**src/rtl/sram_port_arbiter.sv**
```systemverilog
// sram_port_arbiter: shares one asynchronous 32-bit SRAM between a fetch read
// port (IF) and a load/store port (LS). A three-state FSM (IDLE/ACCESS/DONE)
// serves one access at a time. ACCESS lasts WAIT_CYCLES+1 cycles and DONE
// pulses the granted port's ack.
// Optional macro ARB_ROUND_ROBIN_EN: when defined, simultaneous requests
// alternate between ports. When undefined, LS always wins a tie.
module sram_port_arbiter #(
   parameter int ADDR_W      = 18,
   parameter int WAIT_CYCLES = 2
) (
   input  logic              i_clk,
   input  logic              i_rst,
   input  logic              i_if_req,
   input  logic [ADDR_W-1:0] i_if_addr,
   output logic [31:0]       o_if_rdata,
   output logic              o_if_ack,
   input  logic              i_ls_req,
   input  logic              i_ls_wr,
   input  logic [ADDR_W-1:0] i_ls_addr,
   input  logic [31:0]       i_ls_wdata,
   input  logic [3:0]        i_ls_bmask,
   output logic [31:0]       o_ls_rdata,
   output logic              o_ls_ack,
   output logic [ADDR_W-1:0] o_sram_addr,
   output logic [31:0]       o_sram_wdata,
   input  logic [31:0]       i_sram_rdata,
   output logic              o_sram_ce_n,
   output logic              o_sram_oe_n,
   output logic              o_sram_we_n,
   output logic [3:0]        o_sram_be_n,
   output logic              o_busy
);

   typedef enum logic [1:0] {ST_IDLE, ST_ACCESS, ST_DONE} state_t;

   localparam logic [2:0] LP_WAIT = 3'(WAIT_CYCLES);

   state_t            r_state;
   state_t            w_state_next;
   logic [2:0]        r_cnt;
   logic              r_grant_ls;
   logic              r_wr;
   logic [ADDR_W-1:0] r_addr;
   logic [31:0]       r_wdata;
   logic [3:0]        r_bmask;
   logic [31:0]       r_if_rdata;
   logic [31:0]       r_ls_rdata;
   logic              w_grant_ls;
   logic              w_any_req;

`ifdef ARB_ROUND_ROBIN_EN
   // r_last_ls = 1 when the most recent grant went to LS; reset means IF.
   logic              r_last_ls;

   // Tie goes to the port that was not granted last.
   always_comb begin
      w_grant_ls = i_ls_req && (!i_if_req || !r_last_ls);
   end
`else
   // Fixed priority: LS wins any tie.
   always_comb begin
      w_grant_ls = i_ls_req;
   end
`endif

   assign w_any_req    = i_if_req || i_ls_req;
   assign o_sram_addr  = r_addr;
   assign o_sram_wdata = r_wdata;
   assign o_if_rdata   = r_if_rdata;
   assign o_ls_rdata   = r_ls_rdata;

   // State register.
   always_ff @(posedge i_clk) begin
      if (i_rst) r_state <= ST_IDLE;
      else       r_state <= w_state_next;
   end

   // Next-state logic plus strobe and ack decode from the current state.
   always_comb begin
      w_state_next = r_state;
      o_sram_ce_n  = 1'b1;
      o_sram_oe_n  = 1'b1;
      o_sram_we_n  = 1'b1;
      o_sram_be_n  = 4'hF;
      o_if_ack     = 1'b0;
      o_ls_ack     = 1'b0;
      o_busy       = (r_state != ST_IDLE);
      case (r_state)
         ST_IDLE: begin
            if (w_any_req) w_state_next = ST_ACCESS;
         end
         ST_ACCESS: begin
            o_sram_ce_n = 1'b0;
            if (r_wr) begin
               o_sram_we_n = 1'b0;
               o_sram_be_n = ~r_bmask;
            end else begin
               o_sram_oe_n = 1'b0;
               o_sram_be_n = 4'h0;
            end
            if (r_cnt == 3'd0) w_state_next = ST_DONE;
         end
         ST_DONE: begin
            o_if_ack     = !r_grant_ls;
            o_ls_ack     = r_grant_ls;
            w_state_next = ST_IDLE;
         end
         default: w_state_next = ST_IDLE;
      endcase
   end

   // Transaction latch at grant, wait counter, and read-data capture at the end of ACCESS.
   always_ff @(posedge i_clk) begin
      if (i_rst) begin
         r_cnt      <= 3'd0;
         r_grant_ls <= 1'b0;
         r_wr       <= 1'b0;
         r_addr     <= '0;
         r_wdata    <= 32'h0;
         r_bmask    <= 4'h0;
         r_if_rdata <= 32'h0;
         r_ls_rdata <= 32'h0;
`ifdef ARB_ROUND_ROBIN_EN
         r_last_ls  <= 1'b0;
`endif
      end else begin
         case (r_state)
            ST_IDLE: begin
               if (w_any_req) begin
                  r_grant_ls <= w_grant_ls;
                  r_cnt      <= LP_WAIT;
`ifdef ARB_ROUND_ROBIN_EN
                  r_last_ls  <= w_grant_ls;
`endif
                  if (w_grant_ls) begin
                     r_wr    <= i_ls_wr;
                     r_addr  <= i_ls_addr;
                     r_wdata <= i_ls_wdata;
                     r_bmask <= i_ls_bmask;
                  end else begin
                     r_wr    <= 1'b0;
                     r_addr  <= i_if_addr;
                  end
               end
            end
            ST_ACCESS: begin
               if (r_cnt == 3'd0) begin
                  if (!r_wr) begin
                     if (r_grant_ls) r_ls_rdata <= i_sram_rdata;
                     else            r_if_rdata <= i_sram_rdata;
                  end
               end else begin
                  r_cnt <= r_cnt - 3'd1;
               end
            end
            default: ;
         endcase
      end
   end

endmodule

```
**config.mk**
```make
export PLATFORM = ihp-sg13g2
export DESIGN_NAME = sram_port_arbiter
export DESIGN_NICKNAME = d
export VERILOG_FILES = /design/src/rtl/sram_port_arbiter.sv
export SDC_FILE = /design/constraint.sdc
export NUM_CORES = 1
export LEC_CHECK = 0
export BUFFER_PORTS_ARGS = -buffer_cell sg13g2_buf_4
export CAP_MARGIN = 20
export CORE_MARGIN = 20
export CORE_UTILIZATION = 51
export CTS_CLUSTER_DIAMETER = 120
export DETAILED_ROUTE_END_ITERATION = 6
export PLACE_DENSITY = 0.93
export SLEW_MARGIN = 5
export SYNTH_ARGS = -nofsm -noshare
export SYNTH_HDL_FRONTEND = slang
export SYNTH_SLANG_ARGS = --single-unit
```
**constraint.sdc**
```tcl
create_clock -name i_clk -period 1.3 [get_ports i_clk]
set_clock_uncertainty 0.05 [all_clocks]
set_input_delay 0.39 -clock i_clk [delete_from_list [all_inputs] [get_ports i_clk]]
set_output_delay 0.39 -clock i_clk [all_outputs]
set_load 0.1 [all_outputs]
```
== Word level (Yosys, flattened, before mapping) ==
Cells that the tools add are included.
Operators by class
  $add $sub $neg: 1
  eq/ne operators: 5
  multiplexer cells: 17
  bitwise logic cells: 3
  reductions and logical operators: 12
Operator list (count)
  $mux 18: 1
  $mux 1: 8
  $mux 4: 2
  $reduce_and 4->1: 2
  $mux 3: 2
  $ne 2x2->1 const B: 3
  $pmux 3 s2: 1
  $reduce_and 3->1: 2
  $mux 2: 2
  $not 4->4: 1
  $pmux 2 s2: 1
  $reduce_and 2->1: 2
  $reduce_bool 2->1: 2
  $logic_not 3->1: 1
  $sub 3x1->3 const B: 1
  $eq 2x1->1 const B: 1
  $eq 2x2->1 const B: 1
  $logic_not 2->1: 1
  $not 1->1: 2
  $logic_not 1->1: 1
  $logic_or 1x1->1: 1
Storage, ports and cells
  flip-flop bits (word level): 125
  bits of input ports: 109
  output and inout bits: 124
  word-level logic and storage cells: 47

== Depth between registers and ports, before layout ==
Gate-level depths: netlist of run 1.
  word-level depth: 3
  depth in mapped cells: 6
  gate-level depth less buffers: 5

== Least setup slack after synthesis of run 1 ==
Ideal clock, no wire load.
  kind: flip-flop to output port
  start point: reg r_wr
  end point: out o_sram_be_n[0]
  arrival time: 1.009 ns
  data required time: 0.860 ns
  path slack: -0.149 ns
  cell stages (with the launch flop): 3
  path buffers: 0
  cell sequence: dfrbpq_1 inv_2 o21ai_1
On the way
  cells in the longest elaborated chain, start to end: 2
RTL lines
  from (decl): line 42  | logic r_wr;
  from (signal assigned): line 136  | r_wr <= i_ls_wr;
  $mux 4: line 94  | if (r_wr) begin
  $mux 4: line 88  | case (r_state)
  to (decl): line 30  | output logic [3:0] o_sram_be_n,
Every way passes these cells.

== Final worst setup path of run 1 ==
  start point: reg r_state[0]
  end point: out o_sram_be_n[3]
On the way
  cells in the longest elaborated chain, start to end: 2
RTL lines
  from (decl): line 38  | state_t r_state;
  from (signal assigned): line 75  | else r_state <= w_state_next;
  $eq 2x1->1: line 88
  $mux 4: line 88
Every way passes these cells.

==> results of run 1 <==
## worst reg2reg max path, stage delays in order, from the launching register on
cell      delay (ns)
dfrbpq_2        0.19
nor2b_2         0.14
buf_1           0.15
and3_2          0.25
buf_1           0.13
buf_8           0.09
nand2_1         0.07
a21oi_1         0.10
## placed cells by master, fill, tap and decap left out
cell      count
nor2b_2       3
or2_1         1
inv_8         1
buf_2        20
tiehi       125
buf_4       232
nor2_1       39
nor2_2        1
nor3_1       19
nand3b_1      1
nand2_2      31
dfrbpq_1    122
nand4_1       1
and2_1        5
and4_2        1
a22oi_1       2
nor3_2        1
buf_1        48
buf_16       18
and3_2        1
buf_8        47
nand2_1     173
nand3_1       2
and2_2        1
a21oi_2      30
o21ai_1       7
nand2b_1      1
dfrbpq_2      3
inv_4         2
mux2_1       18
inv_1         5
a21oi_1      75
## routing by layer
| layer | GRT usage [%] | up-vias |
|---|---|---|
| Metal5 | 0 | - |
| Metal4 | 0.454 | 0 |
| Metal3 | 15.8 | 197 |
| Metal2 | 33.0 | 2615 |
| Metal1 | - | 2798 |
## registers in the layout (all words and copies together) (netlist names)
name,cells
r_wr,1
o_ls_rdata,32
o_sram_addr,18
r_state,2
r_bmask,4
r_grant_ls,1
o_if_rdata,32
r_cnt,3
o_sram_wdata,32
## report_power, final
group	switching [mW]	internal, mW
sequential	0.108	5.54
clock	1.53	3.66
combinational	1.49	0.724
total	3.12	9.92
## per-stage QoR
step           cell area, um^2  setup TNS (ns)
4_1_cts                  16500           -1.21
3_3_place_gp             14800               0
3_5_place_dp             14800               0
5_1_grt                  16700           -2.31
6_report                 16700           -1.21
2_1_floorplan            11500          -0.520
## logic make-up after synthesis
group	count (synthesis)	share of synthesized area, %
DFF	125	57.6
buffers and inverters	50	6.78
and+or+nand+nor	281	21.1
muxes	18	3.07
AOI/OAI and AO/OA	114	11.3
other	1	0.0683
## cell type report
class	count	area share, %
Sequential cell	125	36.7
Timing Repair Buffer	315	25.8
Multi-Input combinational cell	413	22.7
Clock buffer	50	9.04
Tie cell	125	5.43
Inverter	5	0.304
Clock inverter	3	0.0977
## path summary, 6_finish.rpt
check                                                 start  slack (ns)  depth (start not counted)                             to
worst min-delay path                         i_ls_wdata[17]        0.14                          3  o_sram_wdata[17]$_SDFFE_PP0P_
worst max-delay path                r_state[0]$_SDFFE_PP0P_       -0.17                          4                 o_sram_be_n[3]
worst max register to register      r_state[0]$_SDFFE_PP0P_       -0.02                          7    o_if_rdata[12]$_SDFFE_PP0P_
worst min register to register  o_if_rdata[31]$_SDFFE_PP0P_        0.25                          2    o_if_rdata[31]$_SDFFE_PP0P_
## what timing repair did
| item | 4_1_cts | 5_1_grt |
|---|---|---|
| gates cloned | 0 | 0 |
| pin swaps | 1 | 3 |
| endpoints found under the setup margin | 10 | 83 |
| resized for setup | 18 | 23 |
| setup buffers | 6 | 10 |
==> flow_metrics.env, run 1 <==
export IMPL_status="finished with violations"
export IMPL_violations="fanout limit, setup timing"
export IMPL_slowest_stage="dfrbpq_2"
export IMPL_ir_drop_v=0.0238
export IMPL_syn_inst=589
export IMPL_timing_hold_ws_ns=0.143
export IMPL_syn_to_final_growth_pct=57.3
export IMPL_cp_data_required_time_ns=0.86
export IMPL_critPathArrivalTime_ns=1.03
export IMPL_cts_tree="done"
export IMPL_preCtsSetupSlack_ns=0.0212
export IMPL_cp_end_kind="output port"
export IMPL_dr_pass1_iters=5
export IMPL_worst_pin_slew_ns=0.203
export IMPL_grt_pass1_wl_um=44200
export IMPL_total_power_mw=13.0
export IMPL_crit_top_cell="buf_8"
export IMPL_crit_fanout=6
export IMPL_vias_per_cell=5.42
export IMPL_post_route_min_period_ns=1.47
export IMPL_yosysTopAreaCellShare_pct=57.6
export IMPL_first_global_vias=5720
export IMPL_final_setup_worst_slack_ns=-0.169
export IMPL_hold_path_class="input port to flip-flop"
export IMPL_io_buffers=232
export IMPL_wl_um=31000
export IMPL_grt_ovfl_total=0
export IMPL_globalplace_congestion=0.593
export IMPL_cellLeakagePower_nw=386
export IMPL_drv_slew=0
export IMPL_rsz0062_at_grt="yes"
export IMPL_path_cells="nor2b_2, buf_8, o21ai_1, buf_8"
export IMPL_multi_input_area_um2=3790
export IMPL_die_h_um=184
export IMPL_dieWidth_um=184
export IMPL_start_util_pct=52.7
export IMPL_cts_root_buf="buf_8"
export IMPL_antenna_found_initial=0
export IMPL_ant_nets=0
export IMPL_yosysWarnings=1
export IMPL_final_cell_count_no_fill=1036
export IMPL_hpwl_um=22100
export IMPL_clkLatencyLatePin_ns=0.36
export IMPL_top_layer="Metal4"
export IMPL_drv_fanout=1
export IMPL_synth_area_leaders="dfrbpq_1, nand2_1, a21oi_1"
export IMPL_synth_commonest_cells="nand2_1, dfrbpq_1, a21oi_1, nor2_1"
export IMPL_die_area_um2=34000
export IMPL_finalCoreUtilization_pct=83.0
export IMPL_timing_fmax_ghz=0.681
export IMPL_core_area_um2=20100
export IMPL_seq_area_um2=6130
export IMPL_remaining_drc_errors=0
export IMPL_diodes=0
export IMPL_synth_seq_cells=125
export IMPL_synthFlopType="dfrbpq_1"
export IMPL_synth_area_um2=10600
export IMPL_ys_seq_area_share_pct=57.6
export IMPL_setup_viol=10
export IMPL_wl_metal2_um=17800
export IMPL_slowest_delay_ns=0.19
export IMPL_min_period_over_period_pct=113
export IMPL_tapCellCount=0
export IMPL_grt_max_degree=17
export IMPL_critical_path_startpoint_type="flip-flop"
export IMPL_wl_metal3_um=11800
export IMPL_h_tree_depth=5
export IMPL_tritoncts_num_buffers=49
export IMPL_crit_type="flip-flop to output port"
export IMPL_clk_path_buf_depth=3
export IMPL_power_per_cell_area_nw_per_um2=780
export IMPL_num_io_pins=233
export IMPL_synthDistinctLibCells=31
export IMPL_track_usage_pct=11.8
export IMPL_crit_buf_inv=2
export IMPL_yosysTopAreaCell="dfrbpq_1"
export IMPL_drtIter0Drc=408
export IMPL_wl_metal4_um=1370
export IMPL_path_clk_slew_ns=0.03
export IMPL_vias=5610
export IMPL_maxCapViolCount=0
export IMPL_drive_gt1_share_pct=37.8
export IMPL_slew_headroom_pct=91.9
export IMPL_synth_most_common_cell="nand2_1"
export IMPL_crit_family="buffers and inverters"
export IMPL_final_nets=1143
export IMPL_clkSinkCount=125
export IMPL_row_count=37
export IMPL_syn_avg_cell_area_um2=18.0
export IMPL_wl_per_cell_um=29.9
export IMPL_fill_cells=720
export IMPL_hold_viol=0
export IMPL_placedCellCount=969
export IMPL_hold_buffers=0
No activity file was read; power rests on OpenSTA's default activity.
==> run 2, diff against run 1 <==
--- a/config.mk
+++ b/config.mk
@@ -7,11 +7,14 @@
 export LEC_CHECK = 0
 export BUFFER_PORTS_ARGS = -buffer_cell sg13g2_buf_4
 export CAP_MARGIN = 20
+export CELL_PAD_IN_SITES_DETAIL_PLACEMENT = 1
+export CELL_PAD_IN_SITES_GLOBAL_PLACEMENT = 1
 export CORE_MARGIN = 20
-export CORE_UTILIZATION = 51
+export CORE_UTILIZATION = 40
+export CTS_BUF_LIST = sg13g2_buf_8
 export CTS_CLUSTER_DIAMETER = 120
 export DETAILED_ROUTE_END_ITERATION = 6
-export PLACE_DENSITY = 0.93
+export PLACE_DENSITY = 0.94
 export SLEW_MARGIN = 5
 export SYNTH_ARGS = -nofsm -noshare
 export SYNTH_HDL_FRONTEND = slang
==> flow_metrics.env, run 2 (same netlist as run 1, synthesis figures left out) <==
export IMPL_crit_top_cell="buf_8"
export IMPL_power_per_cell_area_nw_per_um2=726
export IMPL_min_period_over_period_pct=110
export IMPL_status="finished with violations"
export IMPL_core_area_um2=25800
export IMPL_path_clk_slew_ns=0.03
export IMPL_critical_path_startpoint_type="flip-flop"
export IMPL_row_count=42
export IMPL_vias_per_cell=5.13
export IMPL_post_route_min_period_ns=1.43
export IMPL_maxCapViolCount=0
export IMPL_dieWidth_um=203
export IMPL_wl_per_cell_um=29.8
export IMPL_final_common_cell="buf_4"
export IMPL_h_tree_depth=5
export IMPL_slew_headroom_pct=89.7
export IMPL_crit_fanout=6
export IMPL_cts_root_buf="buf_8"
export IMPL_critPathArrivalTime_ns=0.99
export IMPL_antenna_found_initial=0
export IMPL_start_util_pct=41.1
export IMPL_total_power_mw=12.0
export IMPL_grt_ovfl_total=0
export IMPL_final_nets=1157
export IMPL_rrSetupSlack_ns=0.03
export IMPL_cellLeakagePower_nw=610
export IMPL_rsz0062_at_grt="yes"
export IMPL_grt_max_degree=17
export IMPL_cp_end_kind="output port"
export IMPL_tritoncts_num_buffers=49
export IMPL_remaining_drc_errors=0
export IMPL_slowest_delay_ns=0.19
export IMPL_violations="fanout limit, setup timing"
export IMPL_clkSinkCount=125
export IMPL_grt_pass1_wl_um=46200
export IMPL_clkLatencyLatePin_ns=0.30
export IMPL_setup_viol=9
export IMPL_slowest_stage="dfrbpq_2"
export IMPL_crit_type="flip-flop to output port"
export IMPL_worst_pin_slew_ns=0.259
export IMPL_dpl_cell_area_um2=14900
export IMPL_io_buffers=232
export IMPL_globalplace_congestion=0.575
export IMPL_num_io_pins=233
export IMPL_path_cells="nor2b_2, buf_8, o21ai_1, buf_8"
export IMPL_drv_fanout=1
export IMPL_drive_gt1_share_pct=38.5
export IMPL_die_area_um2=41200
export IMPL_layout_common_cells="buf_4, nand2_1, tiehi"
export IMPL_hold_viol=0
export IMPL_hpwl_um=23700
export IMPL_hold_path_class="input port to flip-flop"
export IMPL_syn_to_final_growth_pct=55.7
export IMPL_wl_um=31300
export IMPL_ir_drop_v=0.0174
export IMPL_cp_data_required_time_ns=0.86
export IMPL_cts_tree="done"
export IMPL_track_usage_pct=9.95
export IMPL_die_h_um=203
export IMPL_final_setup_worst_slack_ns=-0.127
export IMPL_ant_nets=0
export IMPL_first_global_vias=5901
export IMPL_clk_path_buf_depth=3
export IMPL_fin_area_um2=16500
export IMPL_tapCellCount=0
export IMPL_dr_pass1_iters=4
export IMPL_vias=5391
export IMPL_drv_slew=0
export IMPL_diodes=0
export IMPL_timing_fmax_ghz=0.701
export IMPL_drtIter0Drc=214
## run 2: critical path: cells and delay by family (launching register included)
kind                   cells  cell delay [ns]
flip-flops                 1             0.19
buffers and inverters      2             0.25
AND/OR/NAND/NOR            1             0.14
AO/OA/AOI/OAI              1             0.11
## run 2: per-stage QoR
stage                     std cells  setup TNS, ns  util (%)  hold slack [ns]  setup slack [ns]
final                          1050         -0.817      64.0            0.203            -0.127
after global placement          976              0      57.8            0.235            0.0324
after global routing           1050          -1.75      64.0            0.178            -0.199
after floorplan                 713         -0.520         -            0.229            -0.114
after detailed placement        977        -0.0676      57.8            0.241           -0.0333
after CTS                      1039         -0.821      63.1            0.185            -0.141
## run 2: where the power goes
group	total, mW	switching, mW	internal [mW]
combinational	2.25	1.50	0.758
sequential	5.65	0.106	5.54
clock	4.11	1.35	2.76
total	12.0	2.95	9.06
## run 2: layer usage
metal / wire [um] / global-route usage (%) / vias to the layer above / share of wire (%)
Metal1: - / - / 2830 / -
Metal2: 18400 / 26.7 / 2507 / 59
Metal3: 12500 / 14.5 / 54 / 40
Metal4: 357 / 0 / 0 / 1.1
Metal5: 0 / 0 / - / 0
## run 2: worst paths after layout
check                                   start                           to  cells past startpoint
hold reg to reg   o_if_rdata[16]$_SDFFE_PP0P_  o_if_rdata[16]$_SDFFE_PP0P_                      2
setup reg to reg      r_state[0]$_SDFFE_PP0P_   o_if_rdata[7]$_SDFFE_PP0P_                     10
hold / removal               i_sram_rdata[16]  o_ls_rdata[16]$_SDFFE_PP0P_                      3
setup / recovery      r_state[0]$_SDFFE_PP0P_               o_sram_be_n[3]                      4
## run 2: timing repair
item	CTS	global route
hold buffers	0	0
gates resized for setup	21	33
pin swaps	2	3
endpoints found under the setup margin	22	82
setup buffers	9	12
## run 2: cell type report
type / instances / area (um^2)
multi-input combinational: 413 / 3810
fill: 1673 / 9290
timing repair buffer: 329 / 4470
inverter: 5 / 47.2
clock buffer: 49 / 1160
tie: 125 / 907
sequential: 125 / 6130
clock inverter: 4 / 21.8
==> run 3, diff against run 2 <==
--- a/config.mk
+++ b/config.mk
@@ -14,6 +14,7 @@
 export CTS_BUF_LIST = sg13g2_buf_8
 export CTS_CLUSTER_DIAMETER = 120
 export DETAILED_ROUTE_END_ITERATION = 6
+export GPL_TIMING_DRIVEN = 0
 export PLACE_DENSITY = 0.94
 export SLEW_MARGIN = 5
 export SYNTH_ARGS = -nofsm -noshare
==> flow_metrics.env, run 3 (same netlist as run 1, synthesis figures left out) <==
export IMPL_status="finished with violations"
export IMPL_violations="fanout limit, setup timing"
export IMPL_start_util_pct=41.1
export IMPL_path_cells="nor2b_2, buf_8, buf_16, o21ai_1, buf_8"
export IMPL_crit_path_start="r_state[0]$_SDFFE_PP0P_"
export IMPL_post_route_min_period_ns=1.43
export IMPL_pwr_share_seq_pct=46.7
export IMPL_drv_fanout=1
export IMPL_hpwl_um=24200
export IMPL_switchingPower_mw=2.95
export IMPL_first_global_vias=5826
export IMPL_io_buffers=231
export IMPL_crit_top_cell="buf_8"
export IMPL_drive_gt1_share_pct=40.1
export IMPL_grt_pass1_wl_um=47100
export IMPL_core_area_um2=25800
export IMPL_min_period_over_period_pct=110
export IMPL_track_usage_pct=10.3
export IMPL_timing_rr_start="r_state[0]$_SDFFE_PP0P_"
export IMPL_maxCapViolCount=0
export IMPL_wl_um=32000
export IMPL_swShare_pct=24.4
export IMPL_dieWidth_um=203
export IMPL_worstSetupEndpoint="o_sram_be_n[0]"
export IMPL_seq_area_um2=6130
export IMPL_hold_viol=0
export IMPL_drv_slew=0
export IMPL_busiest_layer="Metal2"
export IMPL_setup_tns_ns=-0.873
export IMPL_antenna_found_initial=0
export IMPL_diodes=0
export IMPL_setup_viol=9
export IMPL_globalplace_congestion=0.579
export IMPL_wl_per_cell_um=30.5
export IMPL_cts_tree="done"
export IMPL_hold_path_class="input port to flip-flop"
export IMPL_worst_pin_slew_ns=0.303
export IMPL_clk_path_buf_depth=3
export IMPL_drtIter0Drc=238
export IMPL_path_clk_slew_ns=0.03
export IMPL_final_setup_worst_slack_ns=-0.130
export IMPL_tritoncts_num_buffers=49
export IMPL_r2r_cells=8
export IMPL_die_area_um2=41200
export IMPL_tapCellCount=0
export IMPL_multi_input_area_um2=3820
export IMPL_dr_pass1_iters=4
export IMPL_slowest_stage="dfrbpq_2"
export IMPL_remaining_drc_errors=0
export IMPL_worstReg2RegEnd="o_if_rdata[4]$_SDFFE_PP0P_"
export IMPL_timing_fmax_ghz=0.699
export IMPL_slowest_delay_ns=0.19
export IMPL_crit_fanout=8
export IMPL_crit_type="flip-flop to output port"
export IMPL_metal3_usage_pct=15.3
export IMPL_vias=5412
export IMPL_rsz0062_at_grt="yes"
export IMPL_cp_end_kind="output port"
export IMPL_use_metal2_pct=27.5
export IMPL_ant_nets=0
export IMPL_grt_ovfl_total=0
export IMPL_critPathArrivalTime_ns=0.99
export IMPL_h_tree_depth=5
export IMPL_rrSetupSlack_ns=0
export IMPL_clkSinkCount=125
export IMPL_syn_to_final_growth_pct=58.1
export IMPL_grt_use_metal4_pct=0
export IMPL_clkLatencyLatePin_ns=0.30
export IMPL_ir_drop_v=0.00785
export IMPL_vias_per_cell=5.16
export IMPL_p_int_mw=9.12
export IMPL_cp_data_required_time_ns=0.86
export IMPL_die_h_um=203
export IMPL_comb_power_share_pct=19.3
export IMPL_num_io_pins=233
export IMPL_slew_headroom_pct=87.9
export IMPL_cts_root_buf="buf_8"
export IMPL_clock_power_share_pct=33.9
export IMPL_cellLeakagePower_nw=609
export IMPL_final_common_cell="buf_4"
export IMPL_critical_path_startpoint_type="flip-flop"
export IMPL_fill_cells=1614
export IMPL_layout_common_cells="buf_4, nand2_1, tiehi"
export IMPL_row_count=42
export IMPL_preCtsSetupSlack_ns=-0.485
export IMPL_grt_max_degree=17
export IMPL_hold_buffers=0
export IMPL_power_per_cell_area_nw_per_um2=719
export IMPL_final_nets=1155
## run 3: worst min path at each step
stage / startpoint / end / slack (ns) / cells past startpoint
after detailed placement: o_if_rdata[6]$_SDFFE_PP0P_ / o_if_rdata[6]$_SDFFE_PP0P_ / 0.24 / 2
after global routing: i_sram_rdata[29] / o_ls_rdata[29]$_SDFFE_PP0P_ / 0.18 / 3
final: i_sram_rdata[14] / o_ls_rdata[14]$_SDFFE_PP0P_ / 0.20 / 3
after global placement: o_sram_wdata[29]$_SDFFE_PP0P_ / o_sram_wdata[29]$_SDFFE_PP0P_ / 0.24 / 2
after CTS: i_ls_wdata[12] / o_sram_wdata[12]$_SDFFE_PP0P_ / 0.18 / 3
after floorplan: r_bmask[0]$_SDFFE_PP0P_ / r_bmask[0]$_SDFFE_PP0P_ / 0.23 / 2
## run 3: timing repair
item	in CTS	in global routing
pin swaps	0	4
gates resized for setup	37	35
endpoints found under the setup margin	71	81
setup buffers	2	10
cloned	0	0
## run 3: final cells by class
class	count	area share (%)
Buffer	44	4.00
Clock buffer	49	6.88
Clock inverter	4	0.130
Inverter	5	0.281
Multi-Input combinational cell	413	22.7
Sequential cell	125	36.5
Tie cell	125	5.40
Timing Repair Buffer	283	24.1
## run 3: per-stage QoR
| step | power [mW] | hold WS (ns) | util, % | cell area [um^2] | cells |
|---|---|---|---|---|---|
| final | 12.1 | 0.205 | 65.0 | 16800 | 1048 |
| after global routing | 12.4 | 0.180 | 65.0 | 16800 | 1048 |
| after CTS | 12.0 | 0.185 | 64.1 | 16600 | 1039 |
| after detailed placement | 7.84 | 0.241 | 58.7 | 15200 | 984 |
| after global placement | 7.74 | 0.238 | 57.6 | 14900 | 944 |
| after floorplan | 7.07 | 0.229 | - | 11500 | 713 |
## run 3: power groups by stage
stage          logic, mW  clock network, mW  registers [mW]
3_5_place_dp        2.17                  0            5.67
5_1_grt             2.46               4.33            5.66
2_1_floorplan      0.657                  0            6.41
3_3_place_gp        2.08                  0            5.66
4_1_cts             2.25               4.12            5.64
6_report            2.33               4.10            5.64
## run 3: worst max-delay path: cells and delay by family, from the launching register on
kind / cells / cell delay [ns]
flops: 1 / 0.19
compound gates: 1 / 0.08
simple gates: 1 / 0.13
buf+inv: 3 / 0.29
## run 3: per-layer routing
layer	part of all wire (%)	wire, um
Metal5	0	0
Metal4	1.5	492
Metal3	41	13000
Metal2	58	18500
